## config.mk

```make
export PLATFORM = ihp-sg13g2
export DESIGN_NAME = bitstream_window_feeder
export DESIGN_NICKNAME = d
export VERILOG_FILES = /design/src/rtl/lidar_entropy_pkg.sv /design/src/rtl/bit_buffer_shifter.sv /design/src/rtl/bitstream_window_feeder.sv
export SDC_FILE = /design/constraint.sdc
export NUM_CORES = 1
export LEC_CHECK = 0
export BUFFER_PORTS_ARGS = -buffer_cell sg13g2_buf_1
export CAP_MARGIN = 10
export CORE_ASPECT_RATIO = 1.1
export CORE_UTILIZATION = 51
export CTS_CLUSTER_SIZE = 4
export DETAILED_ROUTE_END_ITERATION = 12
export PLACE_DENSITY = 0.7
export SLEW_MARGIN = 30
export SYNTH_ARGS = -nofsm -noshare
export SYNTH_HDL_FRONTEND = slang
export SYNTH_SLANG_ARGS = --single-unit
export TNS_END_PERCENT = 5
```

## constraint.sdc

```tcl
create_clock -name clk -period 4.15 [get_ports clk]
set_input_delay 0.2075 -clock clk [delete_from_list [all_inputs] [get_ports clk]]
set_output_delay 0.2075 -clock clk [all_outputs]
set_load 0.005 [all_outputs]
```

## src/rtl/lidar_entropy_pkg.sv

```systemverilog
// Shared definitions for the LiDAR entropy decoder front end.
// Holds the default buffer geometry, the bit-feeder state encoding and
// the largest number of bits the range normaliser may drop in one cycle.
package lidar_entropy_pkg;

   localparam int BUF_W_DEF   = 32;
   localparam int WIN_W_DEF   = 16;
   localparam int CNT_W_DEF   = 6;
   localparam int MAX_CONSUME = 16;
   localparam int SHIFT_W     = $clog2(MAX_CONSUME + 1);

   typedef enum logic [1:0] {
      FILL  = 2'd0,
      RUN   = 2'd1,
      DRAIN = 2'd2
   } feederState_e;

endpackage

```

## src/rtl/bit_buffer_shifter.sv

```systemverilog
// Combinational datapath of the bit feeder: drops up to MAX_CONSUME bits
// from the MSB end of a left-aligned buffer, then ORs one byte in at a
// variable offset measured from the MSB. The caller guarantees that all
// bits below the fill level are zero, so OR-ing in the byte is a write.
module bit_buffer_shifter
   import lidar_entropy_pkg::*;
#(
   parameter int BUF_W = BUF_W_DEF,
   parameter int CNT_W = CNT_W_DEF
) (
   input  logic [BUF_W-1:0]   bufIn_i,
   input  logic [SHIFT_W-1:0] shiftAmt_i,
   input  logic               insertEn_i,
   input  logic [7:0]         byte_i,
   input  logic [CNT_W-1:0]   offset_i,
   output logic [BUF_W-1:0]   bufOut_o
);

   logic [BUF_W-1:0] shifted;
   logic [BUF_W-1:0] inserted;

   // Shift first, then place the new byte just below the surviving bits
   always_comb begin
      shifted  = bufIn_i << shiftAmt_i;
      inserted = '0;
      if (insertEn_i) begin
         inserted = {byte_i, {(BUF_W-8){1'b0}}} >> offset_i;
      end
      bufOut_o = shifted | inserted;
   end

endmodule

```

## src/rtl/bitstream_window_feeder.sv

```systemverilog
// Bit feeder for the LiDAR entropy decoder's range calculator.
// Packs source bytes MSB-first into a left-aligned bit buffer, exposes the
// top WIN_W bits as a lookahead window and drops bits as the normaliser
// consumes them. Optional statistics counters: define BITFEED_STATS_EN.
module bitstream_window_feeder
   import lidar_entropy_pkg::*;
#(
   parameter int BUF_W = BUF_W_DEF,
   parameter int WIN_W = WIN_W_DEF,
   parameter int CNT_W = CNT_W_DEF
) (
   input  logic             clk,
   input  logic             reset,
   input  logic             flush,
   input  logic             byte_valid,
   input  logic [7:0]       byte_data,
   output logic             byte_ready,
   input  logic             stream_end,
   input  logic             consume_en,
   input  logic [4:0]       consume_bits,
   output logic [WIN_W-1:0] bitstream,
   output logic             window_valid,
   output logic [CNT_W-1:0] bits_avail,
   output logic             underrun_flag,
   output logic             done
`ifdef BITFEED_STATS_EN
   ,
   output logic [31:0]      total_bits_consumed,
   output logic [31:0]      bytes_accepted
`endif
);

   logic [BUF_W-1:0] bufData_q, bufData_d, shiftOut;
   logic [CNT_W-1:0] bitsAvail_q, bitsAvail_d;
   logic [CNT_W-1:0] effConsume, shiftAmt, remain;
   feederState_e     state_q, state_d;
   logic             underrun_q, underrun_d;
   logic             readyEn_q;
   logic             underrunNow;
   logic             accept;

   // Work out how many bits really leave the buffer this cycle; an
   // over-sized or over-long consume is an underrun and shifts nothing
   always_comb begin
      effConsume  = consume_en ? CNT_W'(consume_bits) : '0;
      underrunNow = consume_en &&
                    ((consume_bits > 5'(MAX_CONSUME)) || (effConsume > bitsAvail_q));
      shiftAmt    = underrunNow ? '0 : effConsume;
      remain      = bitsAvail_q - shiftAmt;
   end

   assign byte_ready = readyEn_q && (state_q != DRAIN) && !flush &&
                       (remain <= CNT_W'(BUF_W - 8));
   assign accept     = byte_valid && byte_ready;

   bit_buffer_shifter #(
      .BUF_W (BUF_W),
      .CNT_W (CNT_W)
   ) u_shifter (
      .bufIn_i    (bufData_q),
      .shiftAmt_i (shiftAmt[SHIFT_W-1:0]),
      .insertEn_i (accept),
      .byte_i     (byte_data),
      .offset_i   (remain),
      .bufOut_o   (shiftOut)
   );

   // Next buffer contents, fill level, sticky underrun and FSM state;
   // flush overrides everything and restarts from an empty FILL
   always_comb begin
      bufData_d   = shiftOut;
      bitsAvail_d = remain + (accept ? CNT_W'(8) : '0);
      underrun_d  = underrun_q | underrunNow;
      state_d     = state_q;
      case (state_q)
         FILL: begin
            if (stream_end) begin
               state_d = DRAIN;
            end else if (bitsAvail_d >= CNT_W'(WIN_W)) begin
               state_d = RUN;
            end
         end
         RUN: begin
            if (stream_end) begin
               state_d = DRAIN;
            end else if (bitsAvail_d < CNT_W'(WIN_W)) begin
               state_d = FILL;
            end
         end
         DRAIN:   state_d = DRAIN;
         default: state_d = FILL;
      endcase
      if (flush) begin
         bufData_d   = '0;
         bitsAvail_d = '0;
         underrun_d  = 1'b0;
         state_d     = FILL;
      end
   end

   // State registers; readyEn_q holds off byte_ready until the first edge
   // after reset so the source never sees a handshake during reset release
   always_ff @(posedge clk or posedge reset) begin
      if (reset) begin
         bufData_q   <= '0;
         bitsAvail_q <= '0;
         underrun_q  <= 1'b0;
         state_q     <= FILL;
         readyEn_q   <= 1'b0;
      end else begin
         bufData_q   <= bufData_d;
         bitsAvail_q <= bitsAvail_d;
         underrun_q  <= underrun_d;
         state_q     <= state_d;
         readyEn_q   <= 1'b1;
      end
   end

   assign bitstream     = bufData_q[BUF_W-1 -: WIN_W];
   assign window_valid  = (state_q != FILL);
   assign bits_avail    = bitsAvail_q;
   assign underrun_flag = underrun_q;
   assign done          = (state_q == DRAIN) && (bitsAvail_q == '0);

`ifdef BITFEED_STATS_EN
   logic [31:0] totalBits_q;
   logic [31:0] bytesAcc_q;

   // Free-running wrap-around counters of consumed bits and accepted bytes
   always_ff @(posedge clk or posedge reset) begin
      if (reset) begin
         totalBits_q <= '0;
         bytesAcc_q  <= '0;
      end else if (flush) begin
         totalBits_q <= '0;
         bytesAcc_q  <= '0;
      end else begin
         totalBits_q <= totalBits_q + 32'(shiftAmt);
         bytesAcc_q  <= bytesAcc_q + (accept ? 32'd1 : 32'd0);
      end
   end

   assign total_bits_consumed = totalBits_q;
   assign bytes_accepted      = bytesAcc_q;
`endif

endmodule

```

==> results of run 1 <==
[critical path: stages (launching register included)]
cell	delay [ns]
dfrbpq_1	0.24
nand2b_1	0.11
a221oi_1	0.36
buf_1	0.25
nor4_2	0.12
o21ai_1	0.23
nand3_1	0.29
nand2_2	0.20
buf_1	0.21
nor2_2	0.10
a221oi_1	0.37
o21ai_1	0.14
[area by class of cell]
| cell class | count | area (µm²) |
|---|---|---|
| tie cells | 1 | 7.258 |
| fillers | 987 | 7474 |
| clock inverters | 6 | 32.66 |
| multi-input cells | 493 | 5773 |
| repair buffers | 98 | 711.2 |
| inverters | 13 | 70.76 |
| clock buffers | 9 | 130.6 |
| flip-flops and latches | 42 | 2058 |
[layout by cell type (no fill, tap or decap), drive strengths merged, types with 4 or more instances in the layout]
master,count
a21o,26
a21oi,40
a221oi,12
a22oi,34
and2,11
and3,5
buf,107
dfrbpq,42
inv,19
mux2,28
mux4,26
nand2,59
nand2b,15
nand3,51
nand3b,4
nand4,6
nor2,48
nor2b,13
nor3,12
nor4,11
o21ai,66
or2,6
or4,7
xnor2,7
[how the worst max path moves through the flow]
stage,start,end,slack (ns),depth (start not counted)
6_report,bits_avail[0],bufData_q[21],1.39,11
5_1_grt,bits_avail[0],byte_ready,1.18,9
4_1_cts,bits_avail[0],byte_ready,1.41,9
3_5_place_dp,consume_bits[1],bufData_q[21],1.37,12
3_3_place_gp,consume_bits[1],bufData_q[9],1.41,13
2_1_floorplan,bits_avail[4],bufData_q[23],2.27,12
[stage by stage]
step | std cells | total power [mW]
floorplan | 614 | 1.031
global placement | 647 | 1.153
detailed placement | 647 | 1.161
CTS | 662 | 1.346
global route | 662 | 1.421
finish | 662 | 1.354
[logic make-up after synthesis]
logic type | share of synthesized area [%]
mux | 17.57
simple gates | 26.95
xor+xnor | 1.361
compound gates | 21.79
buf+inv | 8.125
other cells | 0.08508
flops | 24.12
[power breakdown]
| group | switching (mW) | internal, mW |
|---|---|---|
| registers | 0.0289 | 0.597 |
| clock network | 0.102 | 0.0842 |
| logic | 0.323 | 0.217 |
| total | 0.455 | 0.899 |
[state kept, by name (all words and copies together), names as in the netlist]
signal         flops
bits_avail         6
underrun_flag      1
readyEn_q          1
bufData_q         32
state_q            2
[metal layers]
layer   routed length [µm]  track usage [%]  up-vias  share of wire [%]
Metal2               10300            28.51     2441                 46
Metal3                9518            16.79      358                 43
Metal1                   -                -     2408                  -
Metal4                2508           0.9309        6                 11
Metal5                  35                0        -               0.16
==> out/results.ini, run 1 <==
[status]
run_status=finished, final reports clean

[global_route]
global_route_overflow=0
grt_use_total_pct=11.24
maximum_number_of_pins_on_one_net_before_global_route_repair=9
global_route_wire_length_before_repair_mm=34.08
via_count_of_the_first_global_routing_pass=4891
antenna_violations_before_repair=0

[synthesis]
mappedNetlistArea_um2=8531
synth.yosys.seq_area_share_pct=24.12
synth.ff_latch_count=42
netlist_instances=614
count_of_unique_library_cells_instantiated_by_yosys=39
yosysWarnings=1
most_common_cell_in_the_netlist=o21ai_1
synth_common_cells=66 x o21ai_1, 55 x nand2_1, 51 x nand3_1, 45 x nor2_1, 42 x dfrbpq_1
fraction_of_post_synthesis_cell_area_in_the_top_cell_type_by_area_pct=24.12
postSynth.topFlopCell=dfrbpq_1
syn-mean-instance-area_um2=13.89
post-synth-top-area-cell=dfrbpq_1
mappedNetlistNets=633
post_synth_main_area_contributors=dfrbpq_1 24%, mux4_1 12%, o21ai_1 7.0%

[detailed_routing]
drc=0
drt-initial-drc-count=593
via_per_inst=7.875
route.vias.total=5213
drt_pass1_iterations=5
totalWireLength_mm=22.36
average_routed_wire_per_standard_cell_um=33.77
final_antenna_net_count=0

[clock_network]
cts.reportedPaths.clkPinSlew_ns=0.05
clock_tree.root_cell=buf_4
cts_tree=done
cts_hold_repair.buffers=0
cts_made_buffers=9
cts_post_setup_buffers_inserted=0
cts_resized=0
ctsLongestPathBuffers=2
clk-insertion-delay-late_ns=0.24
cts_sinks=42
cts.htree.levels=3

[sta]
setup_repair_after_global_routing_missed_its_margin=no
fmax_mhz=362.0
post-route-period-util_pct=66.57
fanout_violations=0
setup_viol_count_final=0
finalHoldViolCount=0
holdWs_ns=0.1206
fin_setup_tns_ns=0
finalWorstPathRequiredPeriod_ns=2.763
finalClockSkew_ns=0.009689
finalWorstSetupSlack_ns=1.387
worst_slew_pin_slew_ns=0.5871
report.final.slew_viol_count=0
relSlewSlack_pct=76.59

[floorplanning]
num_tap_cells=0
num_io_pins=45
floorplan.die_area_um2=27020
dieWidth_um=158.3
initial_core_util_pct=52.48
num_rows=35
core_um2=16260
die_height_um=170.7

[min_path]
hold_depth=2
hold_path_sink=state_q[0]
hp-class=input pin to register
hold_start=stream_end

[setup_path]
critPathMaxFanout=8
rrSetupSlack_ns=1.39
rr_endpoint=bufData_q[21]
worstSetupEndpointType=register
cp_data_required_time_ns=4.24
data_arrival_time_of_the_worst_path_ns=2.85
launching_element_type_of_the_critical_path=register
critical_path_class=register to register
reg2reg_depth=11
reg_to_reg_start=bits_avail[0]

[power_and_ir_drop]
pwr_density_cell_nw_per_um2=154.1
leakage_power_total_nw=491.2
peakVddDrop_v=0.002415

[final_layout]
final_core_occ_pct=54.03
num_antenna_cells=0
final_area_um2=8784
nNetsFinal=677
area_growth_pct=2.956
drive_gt1_share_pct=4.079

[placement]
post_detailed_placement_half_perimeter_wirelength_mm=18.44
pre_cts_slack_ns=1.365
gp_congestion=0.5337
port_buffers=44
placedInstanceArea_um2=8620

[flow_run]
max_cap_violations=0

No activity file was read; power rests on OpenSTA's default activity.
==> run 2, diff against run 1 <==
Settings changed: ABC_AREA from default to 1, PLACE_DENSITY 0.7 to 0.73.
Clock period 4.15 ns to 2.25 ns, I/O delays scaled along.
==> run 2 against run 1 <==
- wire length down 21%
- clock skew down 0.00097 ns
- cell count up 18%
- non-clock buffer count up 64
- sequential share of layout area up 0.38 points
- clock power up 80%
- maximum frequency up 23%
- combinational power rose to 3.9 times the previous value
- die area down 9.7%
==> out/results.ini, run 2 <==
[setup_path]
rrSetupSlack_ns=0.003  ; -1.38 ns
launching_element_type_of_the_critical_path=register
worstPathCellList=inv_1 > nand3_1 > nand2_1 > nand2_2 > nand2_2 > nand2_2 > nand2_2 > nand2_2 > nand2_2 > nor2_2 > o21ai_1 > nand2_1 > nand2_2 > nand2_2 > nand2_2 > xnor2_1 > nor2b_1 > nor3_2 > buf_8 > buf_1 > nand3_1 > a21oi_2
critPathMostFrequentCell=nand2_2
worstSetupEndpointType=register
cp_data_required_time_ns=2.34  ; -1.90 ns
data_arrival_time_of_the_worst_path_ns=2.34  ; -0.51 ns
critPathMaxFanout=6  ; -2
worst_path_largest_cell_delay_ns=0.19  ; -0.18 ns
timing.critical_path.slowest_stage_cell=dfrbpq_2
critical_path_class=register to register

[floorplanning]
floorplan.die_area_um2=24400  ; -9.7%
num_io_pins=45  ; unchanged
core_um2=14370  ; -12%
num_rows=33  ; -5.7%
initial_core_util_pct=52.11  ; -0.37 points
num_tap_cells=0  ; unchanged
dieWidth_um=150.5  ; -4.9%
die_height_um=162.1  ; -5.0%

[global_route]
grt.busiest_layer=Metal2
maximum_number_of_pins_on_one_net_before_global_route_repair=9  ; unchanged
via_count_of_the_first_global_routing_pass=4648  ; -5.0%
gr-usage-metal3_pct=13.85  ; -2.9 points
global_route_overflow=0  ; unchanged
antenna_violations_before_repair=0  ; unchanged
globalRoutemetal2Util_pct=25.80  ; -2.7 points
grt_use_total_pct=9.714  ; -1.5 points
metal4_track_demand_over_resource_pct=0.4416  ; -0.49 points
global_route_wire_length_before_repair_mm=27.82  ; -18%

[detailed_routing]
drt-initial-drc-count=397  ; -33%
drt_pass1_iterations=5  ; unchanged
route.vias.total=4919  ; -5.6%
totalWireLength_mm=17.73  ; -21%
drc=0  ; unchanged
via_per_inst=6.290  ; -20%
final_antenna_net_count=0  ; unchanged
average_routed_wire_per_standard_cell_um=22.68  ; -33%

[sta]
relSlewSlack_pct=91.14  ; +15 points
finalWorstPathRequiredPeriod_ns=2.247  ; -0.5154 ns
setup_repair_after_global_routing_missed_its_margin=yes
fmax_mhz=445.0  ; +23%
report.final.slew_viol_count=0  ; unchanged
finalHoldViolCount=0  ; unchanged
fanout_violations=0  ; unchanged
worst_slew_pin_slew_ns=0.2221  ; -0.3650 ns
setup_viol_count_final=0  ; unchanged
finalClockSkew_ns=0.008722  ; -0.0009671 ns
post-route-period-util_pct=99.88  ; +33 points

[synthesis]
dominant_combinational_cell_family_by_area_after_synthesis=simple AND/OR/NAND/NOR gates
fraction_of_post_synthesis_cell_area_in_the_top_cell_type_by_area_pct=27.48  ; +3.4 points
post_synth_main_area_contributors=dfrbpq_1 27%, nand2_1 13%, a21oi_1 12%
synth-compound-area-share_pct=22.21  ; +0.43 points
mappedNetlistArea_um2=7488  ; -12%
synth.ff_latch_count=42  ; unchanged
yosysWarnings=1  ; unchanged
netlist_instances=670  ; +9.1%
mappedNetlistNets=689  ; +8.8%
syn-mean-instance-area_um2=11.18  ; -20%
most_common_cell_in_the_netlist=nand2_1
synth.yosys.seq_area_share_pct=27.48  ; +3.4 points
post-synth-top-area-cell=dfrbpq_1
postSynth.topFlopCell=dfrbpq_1
muxShareOfSynthArea_pct=4.119  ; -13 points
count_of_unique_library_cells_instantiated_by_yosys=28  ; -28%
synth_common_cells=137 x nand2_1, 97 x a21oi_1, 65 x o21ai_1, 58 x nor2_1, 48 x inv_1
yosys.area_share.simple_pct=33.44  ; +6.5 points
synth_xor_area_share_pct=0.7754  ; -0.59 points

[clock_network]
clk-insertion-delay-late_ns=0.23  ; about the same
ctsLongestPathBuffers=2  ; unchanged
cts_made_buffers=9  ; unchanged
cts_hold_repair.buffers=0  ; unchanged
cts.reportedPaths.clkPinSlew_ns=0.05  ; about the same
clock_tree.root_cell=buf_4
cts.htree.levels=3  ; unchanged
cts_sinks=42  ; unchanged
cts_tree=done

[power_and_ir_drop]
fraction_of_power_consumed_by_the_clock_network_pct=8.9  ; -4.9 points
switching_power_mw=1.568  ; +240%
internal_power_mw=2.210  ; +150%
pwr_density_cell_nw_per_um2=436.0  ; +180%
total_power_mw=3.778  ; +180%
swShare_pct=41.50  ; +7.9 points
power.share.combinational_pct=56.4  ; +16 points
peakVddDrop_v=0.005731  ; +140%
power_frac_seq_pct=34.7  ; -12 points
leakage_power_total_nw=386.6  ; -21%

[final_layout]
largest-register=bufData_q
layout.cells.most_common=buf_1
largest_register_ff_count=32  ; unchanged
area_growth_pct=15.73
layout_common_cells=131 x buf_1, 122 x nand2_1, 83 x a21oi_1
nNetsFinal=797  ; +18%
num_antenna_cells=0  ; unchanged
final-instance-count-excl-fill=782  ; +18%
drive_gt1_share_pct=12.66  ; +8.6 points

[flow_run]
max_cap_violations=0  ; unchanged

[placement]
gp_congestion=0.4979  ; -6.7%
post_detailed_placement_half_perimeter_wirelength_mm=14.37  ; -22%
placed_cells_incl_taps=742  ; +15%
port_buffers=44  ; unchanged

[status]
run_status=finished, final reports clean

[min_path]
hp-class=input pin to register

==> run 2: path summary, 6_finish.rpt <==
path                                     from            end  cells after the start
worst max-delay path            bits_avail[0]   bufData_q[6]                     22
worst min-delay path               stream_end     state_q[1]                      3
worst max register to register  bits_avail[0]   bufData_q[6]                     22
worst min register to register  underrun_flag  underrun_flag                      2
max in group asynchronous               reset  bufData_q[10]                      4
min in group asynchronous               reset  bits_avail[1]                      2
==> run 2: worst max-delay path: cells and delay by family, from the launching register on <==
kind                   cells  cell delay (ns)
AND/OR/NAND/NOR           16             1.27
AO/OA/AOI/OAI              2             0.29
buffers and inverters      3             0.26
flip-flops                 1             0.19
XOR/XNOR                   1             0.11
==> run 2: cell families after synthesis <==
family | after synthesis
and+or+nand+nor | 309
AOI/OAI and AO/OA | 179
buffers and inverters | 118
DFF | 42
muxes | 17
xor gates and xnor gates | 4
other | 1
==> run 2: metrics by stage <==
step	utilization [%]	TNS [ns]	instance area (µm²)	hold slack (ns)	worst slack (ns)
floorplan	-	0	7488	0.2270	0.3949
global placement	55.30	0	7947	0.2873	0.08185
detailed placement	55.30	-0.2101	7947	0.2872	-0.06243
CTS	56.58	-0.01292	8130	0.06781	-0.01292
global route	60.30	-4.679	8666	0.05845	-0.1978
finish	60.30	0	8666	0.07801	0.002649
==> run 2: final cells by class <==
class                      count  area [µm²]
tie                            1       7.258
clock buffer                   9       130.6
clock inverter                 6       32.66
timing repair buffer         162        1410
multi-input combinational    509        4717
inverter                      53       304.8
sequential                    42        2063
fill                         872        5704
==> run 2: power groups by stage <==
stage	Clock [mW]	Sequential, mW	Combinational (mW)
4_1_cts	0.337	1.31	1.88
3_3_place_gp	0	1.32	1.83
6_report	0.336	1.31	2.13
5_1_grt	0.365	1.32	2.36
2_1_floorplan	0	1.29	1.37
3_5_place_dp	0	1.32	1.86
==> run 2: routing by layer <==
metal	part of all wire (%)	routed length (µm)	up-vias
Metal5	0.034	6	-
Metal3	39	6936	204
Metal1	-	-	2445
Metal4	7.1	1256	2
Metal2	54	9534	2268
==> run 2: repair_timing <==
action	CTS	global route
pin swaps	2	20
gates cloned	0	0
hold endpoints to repair	0	0
resized for setup	6	77
setup endpoints to repair	13	37
setup buffers	1	24
==> run 3, diff against run 2 <==
--- a/constraint.sdc
+++ b/constraint.sdc
@@ -3,2 +3,2 @@
 set_output_delay 0.1125 -clock clk [all_outputs]
-set_load 0.005 [all_outputs]
+set_load 0.1 [all_outputs]
==> run 3 against run 2 <==
- largest cell class unchanged
- flip-flop and latch count stayed put
- global-route usage down 0.086 points
- clock-buffer cell count is the same
- design area up 1.5%
- clock power shrank 4%
- critical endpoint is now bufData_q[8]
- cell count up 2.7%
==> out/results.ini, run 3 (same netlist as run 2, synthesis figures left out) <==
[setup_path]
worstSetupEndpointType=register
cp_num_buf_inv=5  ; +2
reg_to_reg_start=bits_avail[1]
worst_path_dominant_cell_family=simple AND/OR/NAND/NOR gates
rrSetupSlack_ns=0.05  ; +0.05 ns
cp_data_required_time_ns=2.34  ; about the same
reg2reg_depth=22  ; unchanged
launching_element_type_of_the_critical_path=register
data_arrival_time_of_the_worst_path_ns=2.29  ; -0.05 ns
worstPathCellList=inv_4 > nor2_1 > a21oi_1 > nand2_2 > nand2_2 > nand2_2 > nand2_2 > nand2_2 > nand2_2 > buf_2 > nor2_2 > inv_4 > a22oi_1 > nand2_2 > nand2_2 > xnor2_1 > nor2b_2 > nor3_2 > buf_8 > buf_1 > nand3_1 > a21oi_1
worst_path_largest_cell_delay_ns=0.22  ; +0.03 ns
timing.critical_path.slowest_stage_cell=dfrbpq_2
rr_endpoint=bufData_q[8]
critPathMaxFanout=8  ; +2
critical_path_class=register to register
critPathMostFrequentCell=nand2_2

[sta]
setup_viol_count_final=0  ; unchanged
finalWorstPathRequiredPeriod_ns=2.197  ; -0.05055 ns
worst_slew_pin_slew_ns=0.4412  ; +0.2191 ns
fmax_mhz=455.2  ; +2.3%
finalHoldViolCount=0  ; unchanged
post-route-period-util_pct=97.64  ; -2.2 points
relSlewSlack_pct=82.40  ; -8.7 points
report.final.slew_viol_count=0  ; unchanged
holdWs_ns=0.07301  ; -0.004996 ns
finalClockSkew_ns=0.008088  ; -0.0006344 ns
fanout_violations=0  ; unchanged

[floorplanning]
initial_core_util_pct=52.11  ; unchanged
num_tap_cells=0  ; unchanged
core_um2=14370  ; unchanged
num_io_pins=45  ; unchanged
num_rows=33  ; unchanged
die_height_um=162.1  ; unchanged
floorplan.die_area_um2=24400  ; unchanged
dieWidth_um=150.5  ; unchanged

[clock_network]
cts_tree=done
cts.htree.levels=3  ; unchanged
cts.reportedPaths.clkPinSlew_ns=0.05  ; about the same
clock_tree.root_cell=buf_4
cts_hold_repair.buffers=0  ; unchanged
cts_made_buffers=9  ; unchanged
clk-insertion-delay-late_ns=0.23  ; about the same
ctsLongestPathBuffers=2  ; unchanged
cts_sinks=42  ; unchanged

[final_layout]
num_antenna_cells=0  ; unchanged
multiInputGateArea_um2=4670  ; -1.0%
nNetsFinal=818  ; +2.6%
drive_gt1_share_pct=12.45  ; -0.21 points
fillCellCount=836  ; -4.1%
seqCellArea_um2=2061  ; about the same
layout_common_cells=142 x buf_1, 124 x nand2_1, 86 x a21oi_1
layout.cells.most_common=buf_1
largest-register=bufData_q
area_growth_pct=17.47
final_core_occ_pct=61.21  ; +0.91 points
largest_register_ff_count=32  ; unchanged
final-instance-count-excl-fill=803  ; +2.7%

[detailed_routing]
totalWireLength_mm=18.14  ; +2.3%
wl_metal4_mm=1.825  ; +45%
average_routed_wire_per_standard_cell_um=22.59  ; -0.39%
route.vias.total=5056  ; +2.8%
via_per_inst=6.296  ; about the same
metal3_wirelength_mm=7.155  ; +3.2%
final_antenna_net_count=0  ; unchanged
drt-metal2-wl_mm=9.154  ; -4.0%
drc=0  ; unchanged
drt-initial-drc-count=463  ; +17%
drt_pass1_iterations=5  ; unchanged

[min_path]
hold_start=stream_end
hold_depth=3  ; unchanged
hp-class=input pin to register
hold_path_sink=state_q[0]

[placement]
placed_cells_incl_taps=747  ; +0.67%
post_detailed_placement_half_perimeter_wirelength_mm=14.44  ; +0.51%
port_buffers=44  ; unchanged
gp_congestion=0.5035  ; +1.1%

[global_route]
grt_use_total_pct=9.627  ; -0.086 points
maximum_number_of_pins_on_one_net_before_global_route_repair=9  ; unchanged
global_route_wire_length_before_repair_mm=27.37  ; -1.6%
global_route_overflow=0  ; unchanged
via_count_of_the_first_global_routing_pass=4547  ; -2.2%
antenna_violations_before_repair=0  ; unchanged

[power_and_ir_drop]
pwr_density_cell_nw_per_um2=483.8  ; +11%
leakage_power_total_nw=386.1  ; -0.14%
peakVddDrop_v=0.004734  ; -17%

[status]
run_status=finished, final reports clean

[flow_run]
max_cap_violations=0  ; unchanged

-- run 3: cell types whose count changed in the layout (fill, tap and decap cells not counted), sizes merged --
| cell | before | now |
|---|---|---|
| buf | 171 | 192 |
-- run 3: repair_timing --
| item | 4_1_cts | 5_1_grt |
|---|---|---|
| setup buffers | 1 | 40 |
| gates resized for setup | 6 | 71 |
| endpoints found under the setup margin | 17 | 37 |
| pin swaps | 1 | 28 |
| hold endpoints to repair | 0 | 0 |
-- run 3: metal layers --
metal   global-route usage [%]  vias to the layer above  share of wire [%]
Metal4                  0.9016                        6                 10
Metal3                   13.71                      268                 39
Metal2                   25.13                     2288                 50
Metal1                       -                     2494                  -
Metal5                       0                        -              0.022
-- run 3: per-stage QoR --
step                total power [mW]  setup WS, ns  cell area [µm²]  setup TNS, ns
floorplan                      3.046       0.01120             7492              0
global placement               3.554      0.008156             8029              0
detailed placement             3.592      -0.05144             8029        -0.4211
CTS                            3.929   -0.00002753             8223    -0.00002753
global route                   4.527      -0.09682             8796         -1.730
finish                         4.255       0.05319             8796              0
-- run 3: worst max path at each step --
stage                       start            end  slack, ns  depth (start not counted)
finish              bits_avail[1]   bufData_q[8]       0.05                         22
global route        bits_avail[2]   bufData_q[8]       -0.1                         23
CTS                 bits_avail[1]  bufData_q[25]   -0.00003                         24
detailed placement     consume_en  bufData_q[25]      -0.05                         24
global placement    bits_avail[1]  bufData_q[30]      0.008                         22
floorplan           bits_avail[1]  bufData_q[31]       0.01                         23
-- run 3: power by group --
| group | switching (mW) | internal [mW] |
|---|---|---|
| sequential | 0.0799 | 1.23 |
| combinational | 1.74 | 0.881 |
| clock | 0.169 | 0.155 |
| total | 1.99 | 2.27 |
-- run 3: worst min-delay path: cells and delay by family --
kind | cells | cell delay, ns
AND/OR/NAND/NOR | 2 | 0.10
buffers and inverters | 1 | 0.06
-- run 3: final cells by class --
class	count	area share (%)
tie cells	1	0.08251
multi-input cells	509	53.09
flip-flops and latches	42	23.43
clock inverters	6	0.3713
inverters	53	3.548
repair buffers	183	17.99
clock buffers	9	1.485
